[src/rtl/axi_lite_pkg.sv]
// axi_lite_pkg: shared response codes, FSM encodings and address-decode helper for the AXI-Lite interconnect
package axi_lite_pkg;
  localparam logic [1:0] RESP_OKAY   = 2'b00;
  localparam logic [1:0] RESP_SLVERR = 2'b10;
  localparam logic [1:0] RESP_DECERR = 2'b11;
  typedef enum logic [1:0] {WR_IDLE, WR_DATA, WR_RESP} wr_state_e;
  typedef enum logic {RD_IDLE, RD_RESP} rd_state_e;
  function automatic logic addr_hit(input logic [63:0] addr, input logic [63:0] base, input logic [63:0] mask);
    return (addr & mask) == (base & mask);
  endfunction
endpackage

[src/rtl/axi_lite_addr_dec.sv]
// axi_lite_addr_dec: base/mask decode to a one-hot select, lowest index wins on overlap
module axi_lite_addr_dec import axi_lite_pkg::*; #(
  parameter int NUM_SLAVES = 4,
  parameter int ADDR_W = 32,
  parameter logic [NUM_SLAVES*ADDR_W-1:0] SLV_BASE = '0,
  parameter logic [NUM_SLAVES*ADDR_W-1:0] SLV_MASK = '0
) (
  input  logic [ADDR_W-1:0]     addr,
  output logic [NUM_SLAVES-1:0] sel,
  output logic                  miss
);
  logic [NUM_SLAVES-1:0] hit;
  always_comb begin
    hit = '0;
    for (int i = 0; i < NUM_SLAVES; i++)
      hit[i] = addr_hit(64'(addr), 64'(SLV_BASE[i*ADDR_W +: ADDR_W]), 64'(SLV_MASK[i*ADDR_W +: ADDR_W]));
  end
  // isolate the lowest set bit
  assign sel  = hit & (~hit + 1'b1);
  assign miss = ~|hit;
endmodule

[src/rtl/axi_lite_ic_1xn.sv]
// axi_lite_ic_1xn: AXI4-Lite 1-to-N interconnect with DECERR responder and decode-error counter
module axi_lite_ic_1xn import axi_lite_pkg::*; #(
  parameter int NUM_SLAVES = 4,
  parameter int ADDR_W = 32,
  parameter int DATA_W = 32,
  parameter logic [NUM_SLAVES*ADDR_W-1:0] SLV_BASE = {32'h3000_0000, 32'h2000_0000, 32'h1000_0000, 32'h0000_0000},
  parameter logic [NUM_SLAVES*ADDR_W-1:0] SLV_MASK = {4{32'hF000_0000}},
  parameter logic [31:0] DECERR_DATA = 32'hDEAD_BEEF,
  parameter int ERRCNT_W = 16
) (
  input  logic                         clk,
  input  logic                         rst,
  input  logic                         m_awvalid,
  output logic                         m_awready,
  input  logic [ADDR_W-1:0]            m_awaddr,
  input  logic [2:0]                   m_awprot,
  input  logic                         m_wvalid,
  output logic                         m_wready,
  input  logic [DATA_W-1:0]            m_wdata,
  input  logic [DATA_W/8-1:0]          m_wstrb,
  output logic                         m_bvalid,
  input  logic                         m_bready,
  output logic [1:0]                   m_bresp,
  input  logic                         m_arvalid,
  output logic                         m_arready,
  input  logic [ADDR_W-1:0]            m_araddr,
  input  logic [2:0]                   m_arprot,
  output logic                         m_rvalid,
  input  logic                         m_rready,
  output logic [DATA_W-1:0]            m_rdata,
  output logic [1:0]                   m_rresp,
  output logic [NUM_SLAVES-1:0]        s_awvalid,
  input  logic [NUM_SLAVES-1:0]        s_awready,
  output logic [ADDR_W-1:0]            s_awaddr,
  output logic [2:0]                   s_awprot,
  output logic [NUM_SLAVES-1:0]        s_wvalid,
  input  logic [NUM_SLAVES-1:0]        s_wready,
  output logic [DATA_W-1:0]            s_wdata,
  output logic [DATA_W/8-1:0]          s_wstrb,
  input  logic [NUM_SLAVES-1:0]        s_bvalid,
  output logic [NUM_SLAVES-1:0]        s_bready,
  input  logic [2*NUM_SLAVES-1:0]      s_bresp,
  output logic [NUM_SLAVES-1:0]        s_arvalid,
  input  logic [NUM_SLAVES-1:0]        s_arready,
  output logic [ADDR_W-1:0]            s_araddr,
  output logic [2:0]                   s_arprot,
  input  logic [NUM_SLAVES-1:0]        s_rvalid,
  output logic [NUM_SLAVES-1:0]        s_rready,
  input  logic [DATA_W*NUM_SLAVES-1:0] s_rdata,
  input  logic [2*NUM_SLAVES-1:0]      s_rresp,
  output logic                         wr_decerr,
  output logic                         rd_decerr,
  output logic [ERRCNT_W-1:0]          decerr_cnt,
  input  logic                         decerr_clr
);
  localparam int CW = ERRCNT_W + 1;
  wr_state_e wr_state_q, wr_state_d;
  rd_state_e rd_state_q, rd_state_d;
  logic [NUM_SLAVES-1:0] wsel_q, wsel_d, rsel_q, rsel_d, aw_sel, ar_sel;
  logic wmiss_q, wmiss_d, rmiss_q, rmiss_d, aw_miss, ar_miss;
  logic [ERRCNT_W-1:0] cnt_q, cnt_d;
  logic [CW-1:0] cnt_sum;
  logic wr_idle, wr_data, wr_resp, rd_idle, rd_resp;
  logic aw_hs, w_hs, b_hs, ar_hs, r_hs;
  logic [1:0] bresp_mux, rresp_mux;
  logic [DATA_W-1:0] rdata_mux;

  axi_lite_addr_dec #(.NUM_SLAVES(NUM_SLAVES), .ADDR_W(ADDR_W), .SLV_BASE(SLV_BASE), .SLV_MASK(SLV_MASK))
    u_aw_dec (.addr(m_awaddr), .sel(aw_sel), .miss(aw_miss));
  axi_lite_addr_dec #(.NUM_SLAVES(NUM_SLAVES), .ADDR_W(ADDR_W), .SLV_BASE(SLV_BASE), .SLV_MASK(SLV_MASK))
    u_ar_dec (.addr(m_araddr), .sel(ar_sel), .miss(ar_miss));

  assign s_awaddr = m_awaddr;
  assign s_awprot = m_awprot;
  assign s_wdata  = m_wdata;
  assign s_wstrb  = m_wstrb;
  assign s_araddr = m_araddr;
  assign s_arprot = m_arprot;

  // master-facing handshakes are held low while reset is asserted
  assign wr_idle = !rst && wr_state_q == WR_IDLE;
  assign wr_data = !rst && wr_state_q == WR_DATA;
  assign wr_resp = !rst && wr_state_q == WR_RESP;
  assign rd_idle = !rst && rd_state_q == RD_IDLE;
  assign rd_resp = !rst && rd_state_q == RD_RESP;

  always_comb begin
    bresp_mux = '0;
    rresp_mux = '0;
    rdata_mux = '0;
    for (int i = 0; i < NUM_SLAVES; i++) begin
      bresp_mux |= wsel_q[i] ? s_bresp[2*i +: 2] : 2'b00;
      rresp_mux |= rsel_q[i] ? s_rresp[2*i +: 2] : 2'b00;
      rdata_mux |= rsel_q[i] ? s_rdata[DATA_W*i +: DATA_W] : '0;
    end
  end

  always_comb begin
    m_awready = wr_idle && (aw_miss || |(aw_sel & s_awready));
    s_awvalid = (wr_idle && m_awvalid) ? aw_sel : '0;
    m_wready  = wr_data && (wmiss_q || |(wsel_q & s_wready));
    s_wvalid  = (wr_data && m_wvalid) ? wsel_q : '0;
    m_bvalid  = wr_resp && (wmiss_q || |(wsel_q & s_bvalid));
    m_bresp   = !wr_resp ? 2'b00 : wmiss_q ? RESP_DECERR : bresp_mux;
    s_bready  = (wr_resp && m_bready) ? wsel_q : '0;
    wr_decerr = m_awvalid && m_awready && aw_miss;
  end

  always_comb begin
    m_arready = rd_idle && (ar_miss || |(ar_sel & s_arready));
    s_arvalid = (rd_idle && m_arvalid) ? ar_sel : '0;
    m_rvalid  = rd_resp && (rmiss_q || |(rsel_q & s_rvalid));
    m_rdata   = !rd_resp ? '0 : rmiss_q ? DATA_W'(DECERR_DATA) : rdata_mux;
    m_rresp   = !rd_resp ? 2'b00 : rmiss_q ? RESP_DECERR : rresp_mux;
    s_rready  = (rd_resp && m_rready) ? rsel_q : '0;
    rd_decerr = m_arvalid && m_arready && ar_miss;
  end

  assign aw_hs = m_awvalid && m_awready;
  assign w_hs  = m_wvalid && m_wready;
  assign b_hs  = m_bvalid && m_bready;
  assign ar_hs = m_arvalid && m_arready;
  assign r_hs  = m_rvalid && m_rready;

  always_comb begin
    wr_state_d = wr_state_q;
    wsel_d     = wsel_q;
    wmiss_d    = wmiss_q;
    if (aw_hs) begin
      wr_state_d = WR_DATA;
      wsel_d     = aw_sel;
      wmiss_d    = aw_miss;
    end else if (w_hs) wr_state_d = WR_RESP;
    else if (b_hs) wr_state_d = WR_IDLE;
  end

  always_comb begin
    rd_state_d = rd_state_q;
    rsel_d     = rsel_q;
    rmiss_d    = rmiss_q;
    if (ar_hs) begin
      rd_state_d = RD_RESP;
      rsel_d     = ar_sel;
      rmiss_d    = ar_miss;
    end else if (r_hs) rd_state_d = RD_IDLE;
  end

  // saturating add; clear wins over a same-cycle increment
  always_comb begin
    cnt_sum = {1'b0, cnt_q} + CW'(wr_decerr) + CW'(rd_decerr);
    cnt_d   = decerr_clr ? '0 : cnt_sum[ERRCNT_W] ? '1 : cnt_sum[ERRCNT_W-1:0];
  end

  assign decerr_cnt = cnt_q;

  always_ff @(posedge clk) begin
    if (rst) begin
      wr_state_q <= WR_IDLE;
      rd_state_q <= RD_IDLE;
      wsel_q     <= '0;
      rsel_q     <= '0;
      wmiss_q    <= 1'b0;
      rmiss_q    <= 1'b0;
      cnt_q      <= '0;
    end else begin
      wr_state_q <= wr_state_d;
      rd_state_q <= rd_state_d;
      wsel_q     <= wsel_d;
      rsel_q     <= rsel_d;
      wmiss_q    <= wmiss_d;
      rmiss_q    <= rmiss_d;
      cnt_q      <= cnt_d;
    end
  end
endmodule

[config.mk]
export PLATFORM = ihp-sg13g2
export DESIGN_NAME = axi_lite_ic_1xn
export DESIGN_NICKNAME = d
export VERILOG_FILES = /design/src/rtl/axi_lite_pkg.sv /design/src/rtl/axi_lite_addr_dec.sv /design/src/rtl/axi_lite_ic_1xn.sv
export SDC_FILE = /design/constraint.sdc
export NUM_CORES = 1
export LEC_CHECK = 0
export ABC_AREA = 1
export ABC_CLOCK_PERIOD_IN_PS = 2330
export BUFFER_PORTS_ARGS = -buffer_cell sg13g2_buf_4
export CAP_MARGIN = 15
export CORE_MARGIN = 24
export CORE_UTILIZATION = 35
export CTS_BUF_LIST = sg13g2_buf_16
export DETAILED_ROUTE_END_ITERATION = 16
export PLACE_DENSITY_LB_ADDON = 0.12
export SLEW_MARGIN = 20
export SYNTH_ARGS = -nofsm -noshare
export SYNTH_HDL_FRONTEND = slang
export SYNTH_SLANG_ARGS = --single-unit
[constraint.sdc]
create_clock -name clk -period 2.33 [get_ports clk]
set_input_delay 0.1165 -clock clk [delete_from_list [all_inputs] [get_ports clk]]
set_output_delay 0.1165 -clock clk [all_outputs]
set_load 0.02 [all_outputs]
### Word-level counts from Yosys, hierarchy flattened

Cells that the tools add are included.

| storage, ports and cells | value |
|---|---|
| flip-flop bits (word level) | 29 |
| bits of input ports | 278 |
| output and inout port bits | 185 |

| operators by class | value |
|---|---|
| equality and inequality tests | 8 |
| multiplexer cells | 29 |
| bitwise operators | 19 |
| reductions and logical operators | 45 |
| add/sub/neg operators | 4 |

Operator list:

| cell | number |
|---|---|
| 32-bit two-way mux | 6 |
| 64-bit logical NOT | 2 |
| 32-bit bitwise OR | 3 |
| 4-bit bitwise AND | 7 |
| 2-bit two-way mux | 14 |
| 4-bit OR reduction | 7 |
| 1-bit logical AND | 22 |
| 4-bit two-way mux | 5 |
| 16-bit by 1-bit adder with 17-bit output | 1 |
| 17-bit by 1-bit adder with 17-bit output | 1 |
| 4-bit by 2-bit equality test with 1-bit output, second input constant | 4 |
| 16-bit two-way mux | 1 |
| 2-bit bitwise OR | 6 |
| 4-bit by 1-bit adder with 4-bit output, second input constant | 2 |
| 4-bit by 1-bit equality test with 1-bit output, second input constant | 2 |
| 4-bit inverter | 2 |
| 1-bit logical OR | 5 |
| 2-bit nonzero test | 2 |
| 2-bit OR reduction | 2 |
| 1-bit logical NOT | 3 |
| 1-bit two-way mux | 3 |
| 3-bit nonzero test | 1 |
| 2-bit by 1-bit equality test with 1-bit output, second input constant | 1 |
| 2-bit equality test, second input constant | 1 |
| other kinds (2) | 2 |

### Logic depth before layout (Yosys ltp)

Gate-level depths: netlist (run 1).

| logic depth | value |
|---|---|
| word-level depth | 13 |
| depth in mapped cells | 14 |

### Cells and area by module

A second synthesis (run 1) with hierarchy kept.

| second synthesis, totals | value |
|---|---|
| cell total of the unflattened synthesis | 531 |
| area, all modules | 5639.2 um^2 |

Modules (own cells, without submodules):

| module | cells an instance | area an instance (um^2) | times used |
|---|---|---|---|
| axi_lite_ic_1xn | 511 | 5483.1 | 1 |
| axi_lite_addr_dec | 10 | 78.0 | 2 |

### Worst setup path after synthesis (run 1)

No wires, ideal clock.

| path | value |
|---|---|
| kind | register -> register |
| start | register wr_state_q[0] |
| end | register cnt_q[10], in the netlist decerr_cnt[10] |
| setup time | 0.126 ns |
| cell stages (with the launch flop) | 13 |
| path slack | 0.106 ns |
| arrival | 2.098 ns |
| cell sequence | dfrbpq_1 nor2_2 nand3_1 nor2_2 a21oi_2 nor3_2 nand4_1 nor3_2 nand4_1 nor3_2 nand4_1 buf_4 a21oi_1 |

| on the way | value |
|---|---|
| cells in the longest elaborated chain, start to end | 8 |

Ends and longest elaborated chain:

| item | RTL line | text |
|---|---|---|
| start: declaration | axi_lite_ic_1xn.sv:57 | `wr_state_e wr_state_q, wr_state_d;` |
| start signal: assignment | axi_lite_ic_1xn.sv:166 | `wr_state_q <= wr_state_d;` |
| 2-bit logical NOT | axi_lite_ic_1xn.sv:81 | `assign wr_idle = !rst && wr_state_q == WR_IDLE;` |
| 1-bit logical AND | axi_lite_ic_1xn.sv:81 |  |
| 1-bit logical AND | axi_lite_ic_1xn.sv:99 | `m_awready = wr_idle && (aw_miss \|\| \|(aw_sel & s_awready));` |
| 1-bit logical AND (2 in series) | axi_lite_ic_1xn.sv:106 | `wr_decerr = m_awvalid && m_awready && aw_miss;` |
| via wr_decerr | axi_lite_ic_1xn.sv:51 | `output logic wr_decerr,` |
| 16-bit by 1-bit adder with 17-bit output | axi_lite_ic_1xn.sv:150 | `cnt_sum = {1'b0, cnt_q} + CW'(wr_decerr) + CW'(rd_decerr);` |
| 17-bit by 1-bit adder with 17-bit output | axi_lite_ic_1xn.sv:150 |  |
| 16-bit two-way mux | axi_lite_ic_1xn.sv:151 | `cnt_d = decerr_clr ? '0 : cnt_sum[ERRCNT_W] ? '1 : cnt_sum[ERRCNT_W-1:0];` |
| end signal: assignment | axi_lite_ic_1xn.sv:172 | `cnt_q <= cnt_d;` |
| end: declaration | axi_lite_ic_1xn.sv:61 | `logic [ERRCNT_W-1:0] cnt_q, cnt_d;` |

The timed path passes the listed nets, and every way through them passes these cells.
A chain may end at the register's enable or synchronous reset.

### Final worst setup path (run 1)

| path | value |
|---|---|
| start | register wr_state_q[1] |
| end | register cnt_q[2], in the netlist decerr_cnt[2] |

| on the way | value |
|---|---|
| cells in the longest elaborated chain, start to end | 8 |

Ends and longest elaborated chain:

| item | RTL line |
|---|---|
| 2-bit logical NOT | axi_lite_ic_1xn.sv:81 |
| 1-bit logical AND | axi_lite_ic_1xn.sv:81 |
| 1-bit logical AND | axi_lite_ic_1xn.sv:99 |
| 1-bit logical AND (2 in series) | axi_lite_ic_1xn.sv:106 |
| 16-bit by 1-bit adder with 17-bit output | axi_lite_ic_1xn.sv:150 |
| 17-bit by 1-bit adder with 17-bit output | axi_lite_ic_1xn.sv:150 |
| 16-bit two-way mux | axi_lite_ic_1xn.sv:151 |

Every way passes these cells.

==> results of run 1 <==
-- sequential cells by signal, indices dropped and copies added (netlist names) --
register and count:
decerr_cnt 16, rd_state_q 1, rmiss_q 1, rsel_q 4, wmiss_q 1, wr_state_q 2, wsel_q 4
-- worst reg2reg max path: cells and delay by family, from the launching register on --
family | cells | stage delay, ns
AO/OA/AOI/OAI | 2 | 0.20
AND/OR/NAND/NOR | 8 | 1.36
flip-flops | 1 | 0.20
buffers and inverters | 2 | 0.23
-- placed cells by master, fill, tap and decap left out, drive strengths merged, types with 2 or more instances in the layout --
cell type,netlist,layout
nor3,11,11
inv,47,50
nor2b,12,12
and2,2,2
buf,129,317
o21ai,19,19
dfrbpq,29,29
tiehi,1,29
a21o,11,11
xnor2,8,8
a221oi,38,38
nand2,85,85
a22oi,6,6
nor2,37,37
nand3,11,11
nand2b,7,7
nand4,3,3
a21oi,57,57
-- power by group --
part	internal [mW]	switching (mW)
clock	0.563	0.185
sequential	0.687	0.00516
combinational	0.196	0.120
total	1.45	0.311
-- worst paths after layout --
| path | startpoint | endpoint | cells after the start |
|---|---|---|---|
| worst max-delay path | wr_state_q[1] | decerr_cnt[2] | 12 |
| worst min-delay path | rst | wr_state_q[0] | 2 |
| worst max register to register | wr_state_q[1] | decerr_cnt[2] | 12 |
| worst min register to register | decerr_cnt[15] | decerr_cnt[15] | 2 |
-- per-layer routing --
metal	track usage, %	vias to the layer above	share of wire, %
Metal1	-	2057	-
Metal2	21.7	1951	45
Metal3	19.8	117	53
Metal4	0.292	6	1.9
Metal5	0.0918	-	0.51
-- kinds of logic (layout without fill, tap and decap cells) --
| group | Yosys count | in the layout | share of synthesized area [%] |
|---|---|---|---|
| buffers and inverters | 176 | 367 | 21.6 |
| XOR/XNOR | 8 | 8 | 2.10 |
| flip-flops | 29 | 29 | 25.6 |
| AND/OR/NAND/NOR | 169 | 169 | 24.3 |
| other | 1 | 29 | 0.131 |
| AO/OA/AOI/OAI | 131 | 131 | 26.2 |
-- what timing repair did --
action                                  4_1_cts  5_1_grt
endpoints found under the setup margin        0       15
setup buffers                                 0       11
gates resized for setup                       0        1
hold buffers                                  0        0
-- area by class of cell --
cell class / instances / share of cell area [%]
tie: 29 / 2.24
clock inverter: 3 / 0.174
multi-input combinational: 308 / 31.0
inverter: 47 / 2.72
clock buffer: 9 / 4.34
sequential: 29 / 15.1
timing repair buffer: 308 / 44.4
==> flow_metrics.py, run 1 <==
metrics = {
    "detailed_routing": {
        "detail_route.wirelength_microns": 24700,
        "drt_first_iter_violations": 275,
        "antenna_violating_nets_post_route": 0,
        "dr_total_vias": 4131,
        "route.detailed.wl_per_inst_microns": 33.7,
        "detailedRoute.firstPassIterationCount": 4,
        "wl_metal3_microns": 13100,
        "wl_metal2_microns": 11000,
        "post-route-drc-count": 0,
        "routed-wl-metal4_microns": 471,
        "avgViaCountPerCell": 5.64,
    },
    "timing": {
        "slew_headroom_pct": 90.4,
        "tns_ns": 0,
        "final-max-slew-violation-count": 0,
        "finalSetupViolCount": 0,
        "fin_worst_hold_slack_ns": 0.123,
        "tightestPinTransition_ns": 0.242,
        "finalHoldViolations": 0,
        "post-route-period-util_pct": 91.1,
        "setup_slack_ns": 0.206,
        "finalCriticalPeriod_ns": 2.12,
        "number_of_max_fanout_violations_in_the_final_report": 0,
        "final.setup_skew_ns": 0.00320,
        "maxClockFrequency_mhz": 471,
    },
    "grt": {
        "antenna_found_initial": 0,
        "gr-total-overflow": 0,
        "grt_first_pass_wirelength_microns": 34300,
        "track_usage_pct": 10.4,
        "first_global_vias": 4220,
        "grt_start_max_net_pins": 9,
    },
    "floorplan": {
        "placementRows": 32,
        "die-width_microns": 174,
        "floorplan.die_area_sq_um": 30200,
        "die_h_microns": 174,
        "floorplan.initialDensity_pct": 36.4,
        "core_sq_um": 15200,
        "io_pins": 463,
        "n_tap_cell": 0,
    },
    "logic_synthesis": {
        "synth.ff_latch_count": 29,
        "synth_top_cells_by_area": "sg13g2_dfrbpq_1 (26%), sg13g2_buf_1 (17%), sg13g2_nand2_1 (11%)",
        "synth-warning-count": 1,
        "syn-cell-area_sq_um": 5540,
        "postSynthCellCount": 514,
        "yosys.area.top_type": "sg13g2_dfrbpq_1",
        "synth.lib_cells_used.distinct": 23,
        "syn-mean-instance-area_sq_um": 10.8,
        "post_synth_most_frequent_cells": "sg13g2_buf_1 (128), sg13g2_nand2_1 (85), sg13g2_a21oi_1 (56), sg13g2_inv_1 (47), sg13g2_a221oi_1 (38)",
        "synth_flop_cell": "sg13g2_dfrbpq_1",
        "synth_sequential_area_ratio_pct": 25.6,
        "yosys.cell_count.top_type": "sg13g2_buf_1",
        "synth_largest_type_area_fraction_pct": 25.6,
    },
    "setup_path": {
        "regToRegSetupSlack_ns": 0.21,
        "critPathCaptureType": "flip-flop",
        "critPathMaxFanout": 8,
        "cell_breakdown_of_the_critical_path": "inv_1 -> nand3_1 -> nor2_2 -> a21oi_2 -> nor3_2 -> nand4_1 -> nor3_2 -> nand4_1 -> nor3_2 -> nand4_1 -> buf_2 -> a21oi_1",
        "arrival_ns": 2.15,
        "crit_required_ns": 2.35,
        "crit_path_top_delay_cell": "sg13g2_nand4_1",
        "timing.critical_path.buf_inv": 2,
        "timing.critical_path.max_delay_family": "simple AND/OR/NAND/NOR gates",
        "worst_setup_path_start_kind": "flip-flop",
        "maximum_cell_stage_delay_along_the_critical_path_ns": 0.24,
        "timing.setup.critical_path_class": "reg -> reg",
    },
    "cts": {
        "count_of_clock_tree_sinks": 29,
        "cts_tree": "done",
        "cts_made_buffers": 9,
        "cts-root-to-sink-buffers": 2,
        "htreeDepth": 3,
        "clk_transition_reported_paths_ns": 0.02,
        "cts_root_buffer": "sg13g2_buf_16",
        "clock_insertion_delay_at_the_later_pin_of_the_skew_report_ns": 0.16,
    },
    "placed_design": {
        "placed_cell_area_sq_um": 8890,
        "post-place-ws_ns": 0.0766,
        "dp.final_hpwl_microns": 22200,
        "place.detailed.instances": 710,
        "gp_congestion": 0.665,
        "place.port_buffers": 266,
    },
    "cells_and_area": {
        "num-fill-cells": 816,
        "stdcell_area_sq_um": 9400,
        "post_route_cells_drive_above_1_share_pct": 38.6,
        "nets": 1010,
        "final_core_utilization_pct": 61.8,
        "antenna_cells": 0,
        "register_area_sq_um": 1420,
        "multiInputGateArea_sq_um": 2920,
        "post_layout_nonfiller_instances": 733,
        "area_growth_pct": 69.6,
    },
    "pwr": {
        "pwr_density_cell_nw_per_um2": 187,
        "total_power_consumption_of_the_routed_design_mw": 1.76,
        "leakage_nw": 452,
        "worst_ir_drop_on_vdd_v": 0.0110,
    },
    "flow_run": {
        "drv_cap": 0,
    },
    "hold_path": {
        "min-delay-path-class": "in -> reg",
    },
    "status": {
        "run_status": "completed",
    },
}
Note: power is estimated with default switching activity, not from simulation.
==> inputs of run 2 (changes only) <==
ABC_CLOCK_PERIOD_IN_PS = 1800   (was 2330)
CORE_UTILIZATION = 32   (was 35)
PLACE_DENSITY = 0.81   (was not set)
PLACE_DENSITY_LB_ADDON = not set   (was 0.12)
clock period = 1.8 ns   (was 2.33 ns; I/O delays follow)
==> run 2 against run 1 <==
Against the previous run: the flow now finishes with violations (negative setup slack); combinational power increased by 32%; count of clock-buffer cells in the layout unchanged; clock power increased by 32%; non-clock buffer count increased by 10; critical path depth unchanged; hold slack got worse by 0.031 ns; first-iteration DRC count decreased by 11%; critical endpoint is now decerr_cnt[4]; register-to-register slack got worse by 0.32 ns; sequential power increased by 30%; via count increased by 2.0%; routed wire length increased by 1.9%.
==> flow_metrics.py, run 2 (synthesis results as in run 1) <==
metrics = {
    "status": {
        "run_status": "finished, violations left",
        "violations": "negative setup slack",
    },
    "floorplan": {
        "n_tap_cell": 0,
        "placementRows": 34,
        "core_sq_um": 16900,
        "io_pins": 463,
        "floorplan.initialDensity_pct": 32.8,
        "die_h_microns": 180,
        "floorplan.die_area_sq_um": 32300,
        "die-width_microns": 180,
    },
    "setup_path": {
        "arrival_ns": 1.94,
        "worst_setup_path_start_kind": "flip-flop",
        "critPathMaxFanout": 8,
        "regToRegSetupSlack_ns": -0.11,
        "critical_path.startpoint": "rd_state_q",
        "r2r-start": "rd_state_q",
        "crit_required_ns": 1.83,
        "timing.setup.critical_path_class": "reg -> reg",
        "cell_breakdown_of_the_critical_path": "nor2_2 -> nand3_1 -> nor2_2 -> a21oi_2 -> nor3_2 -> nand4_1 -> nor3_2 -> nand4_1 -> nor3_2 -> nand4_1 -> buf_4 -> a21oi_1",
        "critPathCaptureType": "flip-flop",
        "timing.critical_path.buf_inv": 1,
        "crit_path_top_delay_cell": "sg13g2_nand4_1",
        "rr_worst_depth": 12,
        "regToRegEndpoint": "decerr_cnt[4]",
        "timing.critical_path.max_delay_family": "simple AND/OR/NAND/NOR gates",
        "maximum_cell_stage_delay_along_the_critical_path_ns": 0.20,
    },
    "timing": {
        "final-max-slew-violation-count": 0,
        "finalHoldViolations": 0,
        "post-route-period-util_pct": 106,
        "final.setup_skew_ns": 0.00182,
        "maxClockFrequency_mhz": 524,
        "rsz0062_at_grt": "yes",
        "finalSetupViolCount": 15,
        "finalCriticalPeriod_ns": 1.91,
        "number_of_max_fanout_violations_in_the_final_report": 0,
        "tns_ns": -1.28,
        "slew_headroom_pct": 91.0,
        "setup_slack_ns": -0.109,
        "tightestPinTransition_ns": 0.226,
    },
    "placed_design": {
        "post-place-ws_ns": -0.0307,
        "place.detailed.instances": 724,
        "place.port_buffers": 266,
        "dp.final_hpwl_microns": 22500,
        "gp_congestion": 0.630,
    },
    "grt": {
        "gr-total-overflow": 0,
        "grt_first_pass_wirelength_microns": 34300,
        "track_usage_pct": 9.92,
        "first_global_vias": 4450,
        "antenna_found_initial": 0,
        "grt_start_max_net_pins": 9,
    },
    "cells_and_area": {
        "final_common_cell": "sg13g2_buf_4",
        "area_growth_pct": 72.0,
        "nets": 1020,
        "layout_common_cells": "sg13g2_buf_4 (267), sg13g2_nand2_1 (84), sg13g2_inv_1 (54)",
        "final_core_utilization_pct": 56.4,
        "antenna_cells": 0,
        "max_ffs_per_register": 16,
        "post_route_cells_drive_above_1_share_pct": 39.4,
        "post_layout_nonfiller_instances": 747,
    },
    "hold_path": {
        "worst_hold_startpoint": "rst",
        "hold_depth": 2,
        "min-delay-path-class": "in -> reg",
        "hold_end": "wr_state_q[1]",
    },
    "cts": {
        "cts_hold_fix_bufs": 0,
        "htreeDepth": 3,
        "cts_tree": "done",
        "clk_transition_reported_paths_ns": 0.02,
        "cts-root-to-sink-buffers": 2,
        "cts_root_buffer": "sg13g2_buf_16",
        "cts_made_buffers": 9,
        "clock_insertion_delay_at_the_later_pin_of_the_skew_report_ns": 0.16,
        "count_of_clock_tree_sinks": 29,
    },
    "pwr": {
        "power_switching_share_pct": 18.4,
        "pwr-share-comb_pct": 18.1,
        "leakage_nw": 550,
        "power.clock.fraction_pct": 43.0,
        "cell_internal_pwr_mw": 1.88,
        "pwr_density_cell_nw_per_um2": 242,
        "total_power_consumption_of_the_routed_design_mw": 2.31,
        "worst_ir_drop_on_vdd_v": 0.00259,
        "netSwitchingPower_mw": 0.423,
        "seqPwrFrac_pct": 38.9,
    },
    "detailed_routing": {
        "antenna_violating_nets_post_route": 0,
        "dr_total_vias": 4212,
        "drt_first_iter_violations": 246,
        "detail_route.wirelength_microns": 25200,
        "detailedRoute.firstPassIterationCount": 4,
        "avgViaCountPerCell": 5.64,
        "route.detailed.wl_per_inst_microns": 33.7,
        "post-route-drc-count": 0,
    },
    "flow_run": {
        "drv_cap": 0,
    },
}
run 2: changes by cell type in the layout (fill, tap and decap cells not counted), moves of 3 or more:
cell            change
sg13g2_a21oi_1      -3
sg13g2_buf_1        +7
sg13g2_a21oi_2      +3
sg13g2_inv_1        +4
sg13g2_buf_2        +3
run 2: per-layer routing:
metal / track usage, % / wire length [microns]
Metal5: 0 / 0
Metal4: 0.114 / 485
Metal3: 19.3 / 13800
Metal2: 20.3 / 10900
run 2: through the flow:
step                      hold slack [ns]  instance area, sq um
after floorplan                     0.211                  5750
after global placement              0.180                  9000
after detailed placement            0.180                  9000
after CTS                          0.0836                  9460
after global routing               0.0940                  9530
final                              0.0916                  9530
run 2: layout make-up:
type                       count  area (sq um)
multi-input combinational    308          2940
sequential                    29          1420
clock buffer                   9           408
inverter                      47           256
tie                           29           210
fill                         951          7370
timing repair buffer         318          4250
clock inverter                 7          38.1
run 2: worst max-delay path by stage:
stage / endpoint / cells past startpoint
after floorplan: decerr_cnt[10] / 12
after global placement: decerr_cnt[6] / 13
after detailed placement: decerr_cnt[8] / 13
after CTS: decerr_cnt[5] / 12
after global routing: decerr_cnt[7] / 12
final: decerr_cnt[4] / 12
run 2: worst reg2reg max path: cells and delay by family (launching register included):
family | cells | stage delay (ns)
flops | 1 | 0.18
simple gates | 9 | 1.30
buf+inv | 1 | 0.16
compound gates | 2 | 0.13
run 2: power groups by stage:
stage	clock (mW)	sequential (mW)	combinational [mW]
after global routing	1.03	0.899	0.449
after detailed placement	0	0.903	0.412
after floorplan	0	0.901	0.233
after global placement	0	0.902	0.403
final	0.990	0.898	0.417
after CTS	1.01	0.897	0.413
run 2: repair_timing:
| action | in CTS | in global routing |
|---|---|---|
| resized for setup | 0 | 10 |
| pin swaps | 1 | 7 |
| setup buffers | 2 | 6 |
| endpoints found under the setup margin | 8 | 16 |
==> inputs of run 3 (changes only) <==
PLACE_DENSITY = 0.8   (was 0.81)
==> run 3 against run 2 <==
Against the previous run: utilization grew 0.94 points; clock power about the same; the flow now finishes without violations; final area up 1.7%; highest routed layer is now Metal5; critical path type unchanged; count of clock-buffer cells in the layout did not move; sequential share of layout area down 0.23 points; register-to-register slack gained 0.15 ns.
==> flow_metrics.py, run 3 (synthesis results as in run 1) <==
metrics = {
    "setup_path": {
        "crit_path_top_delay_cell": "sg13g2_dfrbpq_2",
        "maximum_cell_stage_delay_along_the_critical_path_ns": 0.18,
        "critPathCaptureType": "flip-flop",
        "critPathMaxFanout": 8,
        "cell_breakdown_of_the_critical_path": "nor2_2 -> nand3_1 -> nor2_2 -> a21oi_2 -> nor3_2 -> nand4_1 -> nor3_2 -> nand4_1 -> nor3_2 -> nand4_1 -> buf_4 -> a21oi_1",
        "arrival_ns": 1.78,
        "crit_required_ns": 1.83,
        "timing.setup.critical_path_class": "reg -> reg",
        "worst_setup_path_start_kind": "flip-flop",
    },
    "flow_run": {
        "drv_cap": 0,
    },
    "detailed_routing": {
        "routed-wl-metal4_microns": 273,
        "wl_metal3_microns": 13800,
        "detailedRoute.firstPassIterationCount": 4,
        "wl_metal2_microns": 11000,
        "avgViaCountPerCell": 5.57,
        "post-route-drc-count": 0,
        "antenna_violating_nets_post_route": 0,
        "detail_route.wirelength_microns": 25200,
        "dr_total_vias": 4225,
        "route.detailed.wl_per_inst_microns": 33.2,
        "drt_first_iter_violations": 227,
    },
    "cts": {
        "cts-root-to-sink-buffers": 2,
        "cts_hold_fix_bufs": 0,
        "clock_insertion_delay_at_the_later_pin_of_the_skew_report_ns": 0.16,
        "cts_made_buffers": 9,
        "cts_root_buffer": "sg13g2_buf_16",
        "clk_transition_reported_paths_ns": 0.02,
        "cts_tree": "done",
        "count_of_clock_tree_sinks": 29,
        "htreeDepth": 3,
    },
    "timing": {
        "final-max-slew-violation-count": 0,
        "final.setup_skew_ns": 0.00153,
        "finalHoldViolations": 0,
        "maxClockFrequency_mhz": 570,
        "slew_headroom_pct": 89.7,
        "tightestPinTransition_ns": 0.257,
        "number_of_max_fanout_violations_in_the_final_report": 0,
        "finalCriticalPeriod_ns": 1.75,
        "post-route-period-util_pct": 97.4,
        "rsz0062_at_grt": "yes",
        "finalSetupViolCount": 0,
    },
    "cells_and_area": {
        "nets": 1032,
        "stdcell_area_sq_um": 9690,
        "max_ffs_per_register": 16,
        "layout_common_cells": "sg13g2_buf_4 (269), sg13g2_nand2_1 (84), sg13g2_buf_1 (58)",
        "post_layout_nonfiller_instances": 759,
        "final_common_cell": "sg13g2_buf_4",
        "antenna_cells": 0,
        "area_growth_pct": 74.9,
        "post_route_cells_drive_above_1_share_pct": 40.7,
    },
    "pwr": {
        "leakage_nw": 544,
        "pwr_density_cell_nw_per_um2": 238,
        "worst_ir_drop_on_vdd_v": 0.00458,
        "total_power_consumption_of_the_routed_design_mw": 2.31,
    },
    "grt": {
        "first_global_vias": 4369,
        "grt_start_max_net_pins": 9,
        "grt_first_pass_wirelength_microns": 34500,
        "gr-total-overflow": 0,
        "antenna_found_initial": 0,
        "track_usage_pct": 9.99,
    },
    "placed_design": {
        "dp.final_hpwl_microns": 22200,
        "gp_congestion": 0.650,
        "place.detailed.instances": 721,
        "placed_cell_area_sq_um": 8980,
        "place.port_buffers": 266,
    },
    "floorplan": {
        "die_h_microns": 180,
        "die-width_microns": 180,
        "placementRows": 34,
        "core_sq_um": 16900,
        "n_tap_cell": 0,
        "io_pins": 463,
        "floorplan.initialDensity_pct": 32.8,
        "floorplan.die_area_sq_um": 32300,
    },
    "hold_path": {
        "min-delay-path-class": "in -> reg",
    },
    "status": {
        "run_status": "completed",
    },
}
run 3: area by class of cell:
cell class | count | area (sq um)
clock inverter | 7 | 38.1
sequential | 29 | 1430
tie | 29 | 210
clock buffer | 9 | 408
timing repair buffer | 330 | 4350
fill | 936 | 7210
inverter | 47 | 259
multi-input combinational | 308 | 3000
run 3: worst paths after layout:
check / startpoint / endpoint / slack, ns / cells after the start
setup / recovery: wr_state_q[0] / decerr_cnt[10] / 0.05 / 12
hold / removal: rst / wr_state_q[1] / 0.1 / 2
setup reg to reg: wr_state_q[0] / decerr_cnt[10] / 0.05 / 12
hold reg to reg: rsel_q[1] / rsel_q[1] / 0.35 / 2
run 3: metrics by stage:
stage               hold slack, ns  setup TNS (ns)  setup WS [ns]  utilization (%)
floorplan                    0.211           -5.75         -0.414                -
global placement             0.180               0        0.00678             53.1
detailed placement           0.180          -0.662        -0.0778             53.1
CTS                         0.0840               0        0.00146             57.0
global route                0.0917          -0.758        -0.0668             57.3
finish                      0.0967               0         0.0461             57.3
run 3: worst max-delay path: cells and delay by family, from the launching register on:
kind                   cells  cell delay, ns
buffers and inverters      1            0.16
AOI/OAI and AO/OA          2            0.15
and+or+nand+nor            9            1.12
DFF                        1            0.18
run 3: layer usage:
| layer | track usage, % | vias to the layer above | share of wire (%) |
|---|---|---|---|
| Metal1 | - | 2110 | - |
| Metal2 | 20.5 | 2022 | 44 |
| Metal3 | 19.4 | 87 | 55 |
| Metal4 | 0 | 6 | 1.1 |
| Metal5 | 0 | - | 0.25 |
run 3: power by group:
part	internal [mW]	switching, mW
registers	0.891	0.00844
logic	0.258	0.163
clock network	0.736	0.254
total	1.88	0.425
run 3: timing repair:
action,CTS,global route
setup endpoints to repair,14,16
resized for setup,10,15
setup buffers,23,4
gates cloned,0,0
pin swaps,9,11
